$ cat src/rtl/mux2to1_32bits.sv
// 2:1 WIDTH-bit mux with X-propagating select and an optional output register.
// Define MUX2TO1_REG_OUT_EN to compile in the Out_q register; otherwise Out_q is 0.
module mux2to1_32bits #(
  parameter int WIDTH = 32
) (
  input  logic             clk,
  input  logic             rst_n,
  input  logic [WIDTH-1:0] A,
  input  logic [WIDTH-1:0] B,
  input  logic             Sel,
  output logic [WIDTH-1:0] Out,
  output logic [WIDTH-1:0] Out_q,
  output logic             sel_invalid
);

  // case matches exactly, so an X/Z select never merges equal inputs
  always_comb begin
    Out = 'x;
    case (Sel)
      1'b0:    Out = A;
      1'b1:    Out = B;
      default: Out = 'x;
    endcase
  end

`ifdef SYNTHESIS
  assign sel_invalid = 1'b0;
`else
  assign sel_invalid = $isunknown(Sel);
`endif

`ifdef MUX2TO1_REG_OUT_EN
  always_ff @(posedge clk) begin
    if (!rst_n) Out_q <= '0;
    else        Out_q <= Out;
  end
`else
  logic unused_clk_rst;
  assign unused_clk_rst = &{1'b0, clk, rst_n};
  assign Out_q = '0;
`endif

endmodule

$ cat config.mk
export PLATFORM = asap7
export DESIGN_NAME = mux2to1_32bits
export DESIGN_NICKNAME = d
export VERILOG_FILES = /design/src/rtl/mux2to1_32bits.sv
export SDC_FILE = /design/constraint.sdc
export NUM_CORES = 1
export LEC_CHECK = 0
export BUFFER_PORTS_ARGS = -buffer_cell BUFx2_ASAP7_75t_R
export CAP_MARGIN = 5
export CORE_MARGIN = 0.75
export CORE_UTILIZATION = 27
export CORNER = TC
export DETAILED_ROUTE_END_ITERATION = 8
export GPL_TIMING_DRIVEN = 0
export PLACE_DENSITY = 0.77
export REMOVE_ABC_BUFFERS = 1
export SETUP_SLACK_MARGIN = 15.0
export SYNTH_ARGS = -nofsm -noshare
export SYNTH_HDL_FRONTEND = slang
export SYNTH_SLANG_ARGS = --single-unit
$ cat constraint.sdc
# times in ps, capacitances in fF
create_clock -name vclk -period 80
set_input_delay 12 -clock vclk [all_inputs]
set_output_delay 12 -clock vclk [all_outputs]
set_load 0.5 [all_outputs]
# == Word-level counts from Yosys, hierarchy flattened ==
# Cells that the tools add are included.
# classes
add_sub_neg,0
multipliers,0
div,0
magnitude_cmp,0
n_eq_ne,0
shift,0
mux,1
n_bitwise,1
reduce_logical,0
# op_table
operator,n
$pmux 32 s2,1
$not 1->1,1
# word_totals
register_bits,0
latchBits,0
ram_bits,0
romBits,0
output_inout_bits,65
elab_cells,2
mem_count,0

# == Longest topological paths before layout ==
# depth
ltp_word,2
depth_mapped,3
depth_no_buf,2

# == Worst setup path after synthesis ==
# No wires, ideal clock.
# synth_timing
kind,in2out
from,input Sel
to,output Out[20]
arrival_ps,71.0
required_time_ps,68.0
setup_slack_ps,-3.0
path_stages,3
path_cell_list,BUFx6f > AND2x2 > AO21x2
# synth_via
elab_chain_len,2
# synth_lines
element,line,text
start: declaration,10,"input logic Sel,"
$not 1->1,19,case (Sel)
$pmux 32 s2 *,19,
end: declaration,11,"output logic [WIDTH-1:0] Out,"
# Every way passes the cells marked *; elsewhere a longest branch is shown, timed or not.

# == Final worst setup path ==
# layout_timing
from,input Sel
to,output Out[14]
# Same word-level chain as after synthesis.

==> flow_results.org <==
** Status
- Result of the run :: finished, violations left
- Violated checks :: negative setup slack

** Setup path
- Crit path launch type :: primary input
- Type of the setup path with the least slack :: in -> out
- STA classifies the critical path endpoint as an output port.
- STA puts the critical path data required time at 68 ps.
- For the worst setup path, the data arrival time is 95 ps.
- In this run the worst path has a maximum fanout of 9.

** STA
- The final hold violation count is 0.
- Minimum period implied by the final worst setup slack :: 107 ps
- Worst-case headroom to the max-slew limit :: 92.6%
- Setup repair after global routing could not meet its margin everywhere.
- Achievable frequency :: 9.35 GHz
- Max-slew violation count :: 0
- Final number of setup-violating endpoints :: 32
- In the finished design, the share of the clock period the worst path needs comes to 134%.
- Setup total negative slack on the finished layout was measured at -794 ps.
- After layout, the worst setup slack is -27.0 ps.
- Worst-margin pin slew :: 23.8 ps

** Routing
- Dividing the detail-routed wire length by the instance count gives 1.41 µm.
- The detailed router put a total of 102 µm of wire on M2.
- DR iter-0 viols :: 9
- After detailed routing, the M4 layer carries 65 µm of wire.
- The final layout contains routed wiring with a total length of 342 µm.
- Once detail routing completed, the nets flagged for antenna violations numbered 0.
- The first detailed-routing pass took 2 iterations.
- Vias per std cell :: 4.93
- Via count :: 1,192
- After detailed routing, the number of remaining DRC violations is 0.
- After detailed routing, the M3 layer carries 136 µm of wire.

** Logic synthesis
- In this run the biggest area consumer among cell types represents 32.5% of the synthesized area.
- Sequential elements use 0% of the synthesized area.
- Yosys attributes the largest share of cell area to AO21x2_ASAP7_75t_R 33%, AND2x2_ASAP7_75t_R 30%, BUFx2_ASAP7_75t_R 26%.
- Distinct cell type count of the synthesized netlist :: 7
- Summing every instance area after synthesis gives 9.42 µm².
- Synthesis handed over a netlist of 105 instances.
- Most instantiated cells after synthesis :: 33 x BUFx2_ASAP7_75t_R, 32 x AND2x2_ASAP7_75t_R, 30 x AO21x2_ASAP7_75t_R
- Syn Area/Cell :: 0.0897 µm²
- For this run, the number of Yosys warnings is 1.
- Yosys top cell by area :: AO21x2_ASAP7_75t_R
- Among all cell types in the netlist, the one instantiated most often is BUFx2_ASAP7_75t_R.

** Placed design
- Half-perimeter wire length after detailed placement :: 258 µm
- At the end of routability-driven placement, the weighted congestion stood at 0.498.
- OpenSTA, run right after detailed placement, puts the worst setup slack at -140 ps.
- After detailed placement, the total cell area comes to 15.8 µm².
- Port Buffer Count :: 97

** Power
- For this design the static power due to leakage is 18.6 nW.
- Cell-internal power :: 0.172 mW
- The clock network is responsible for 0% of the overall power.
- Combinational logic is responsible for 100.0% of the overall power.
- VDD sags by at most 0.00703 V.
- In this run switching power makes up 29.5% of total power.
- Total net switching power :: 0.0720 mW
- Total power divided by cell area :: 12,500 nW/µm²
- Reg power frac :: 0%
- Total power for the finished layout comes to 0.244 mW.

** Global route
- Vias in the first global route :: 1,237
- Global-route total usage across every layer :: 6.92%
- The first global-routing pass estimated 479 µm of wire.
- Global routing used 11.7% of the available M2 tracks.
- Busiest layer in global routing :: M3
- The total overflow left after global routing is 0.
- Entering global routing, the biggest net connects 17 pins.
- Fraction of M3 tracks used by global routing :: 13.8%
- Global Route M4 Usage :: 5.14%

** Finish
- Sequential cell area in the final layout :: 0 µm²
- The finished cells cover 19.5 µm².
- The net count of the finished layout is 269.
- Summing all multi-input logic gate instances after layout gives 7.90 µm².
- The layout has 0 clock buffers.
- 0 antenna diodes ended up in the layout.
- In the final layout, the share of cells above drive strength 1 is 82.5%.
- Count of filler cells inserted in the layout :: 211
- Share of the core filled with cells :: 58.3%
- There are 0 flip-flops and latches.
- Compared with the post-synthesis result, the final layout area differs by 107%.

** Worst hold path
- The path class of the tightest hold or removal check is in -> out.
- The worst hold path passes through 3 cells.

** Die
- Die boundary height :: 7.41 µm
- The die covers 54.8 µm².
- From left edge to right edge, the die measures 7.41 µm.
- 132 I/O pins were placed.
- For this configuration, the core starts out at a cell density of 28.2%.
- Core Area :: 33.4 µm²
- The floorplan has 21 rows.

** Flow run
- The tool flagged a number of max-cap violations equal to 0.

** CTS
- Setup Buffers After CTS :: 0
- For this design, the CTS-stage hold fixing added 0 buffers.
final timing paths:
kind	start	endpoint	slack, ps
worst max-delay path	Sel	Out[14]	-27
worst min-delay path	A[29]	Out[29]	69
routing by layer:
layer,vias to the layer above,part of all wire (%)
M1,463,-
M2,524,30
M3,148,40
M4,57,19
M5,0,11
M6,0,0
M7,-,0
worst max-delay path, cell delays in order:
cell and delay (ps):
BUFx16f_ASAP7_75t_R 18, AND2x4_ASAP7_75t_R 20, AO21x2_ASAP7_75t_R 24, BUFx3_ASAP7_75t_R 17
power groups by stage:
stage	registers [mW]	logic, mW	clock network (mW)
floorplan	0	0.0787	0
global placement	0	0.181	0
detailed placement	0	0.182	0
CTS	0	0.243	0
global route	0	0.256	0
finish	0	0.244	0
final cells by class:
| cell class | instances | share of cell area (%) |
|---|---|---|
| tie | 33 | 7.42 |
| multi-input combinational | 64 | 40.6 |
| timing repair inverter | 1 | 0.599 |
| timing repair buffer | 101 | 44.3 |
| inverter | 1 | 0.749 |
| tap | 42 | 6.29 |
cells in the final DEF (no fill, tap or decap):
master,count
AND2x4_ASAP7_75t_R,32
AO21x1_ASAP7_75t_R,2
AO21x2_ASAP7_75t_R,30
BUFx12f_ASAP7_75t_R,3
BUFx16f_ASAP7_75t_R,1
BUFx2_ASAP7_75t_R,68
BUFx3_ASAP7_75t_R,28
BUFx4f_ASAP7_75t_R,1
INVx6_ASAP7_75t_R,1
INVx8_ASAP7_75t_R,1
TIELOx1_ASAP7_75t_R,33
repair_timing:
action | 4_1_cts | 5_1_grt
cloned | 4 | 1
resized for setup | 80 | 1
pin swaps | 23 | 1
endpoints found under the setup margin | 32 | 32
logic make-up (layout without fill, tap and decap cells):
family | after synthesis | count (layout) | synth area share, %
other | 1 | 33 | 0.464
and+or+nand+nor | 32 | 32 | 29.7
AOI/OAI and AO/OA | 32 | 32 | 34.4
buffers and inverters | 40 | 103 | 35.4
stage by stage:
stage	hold WS (ps)	std cells
after floorplan	38.3	98
after global placement	68.9	237
after detailed placement	69.3	237
after CTS	68.6	241
after global routing	69.3	242
final	68.8	242
No activity file was read; power rests on OpenSTA's default activity.
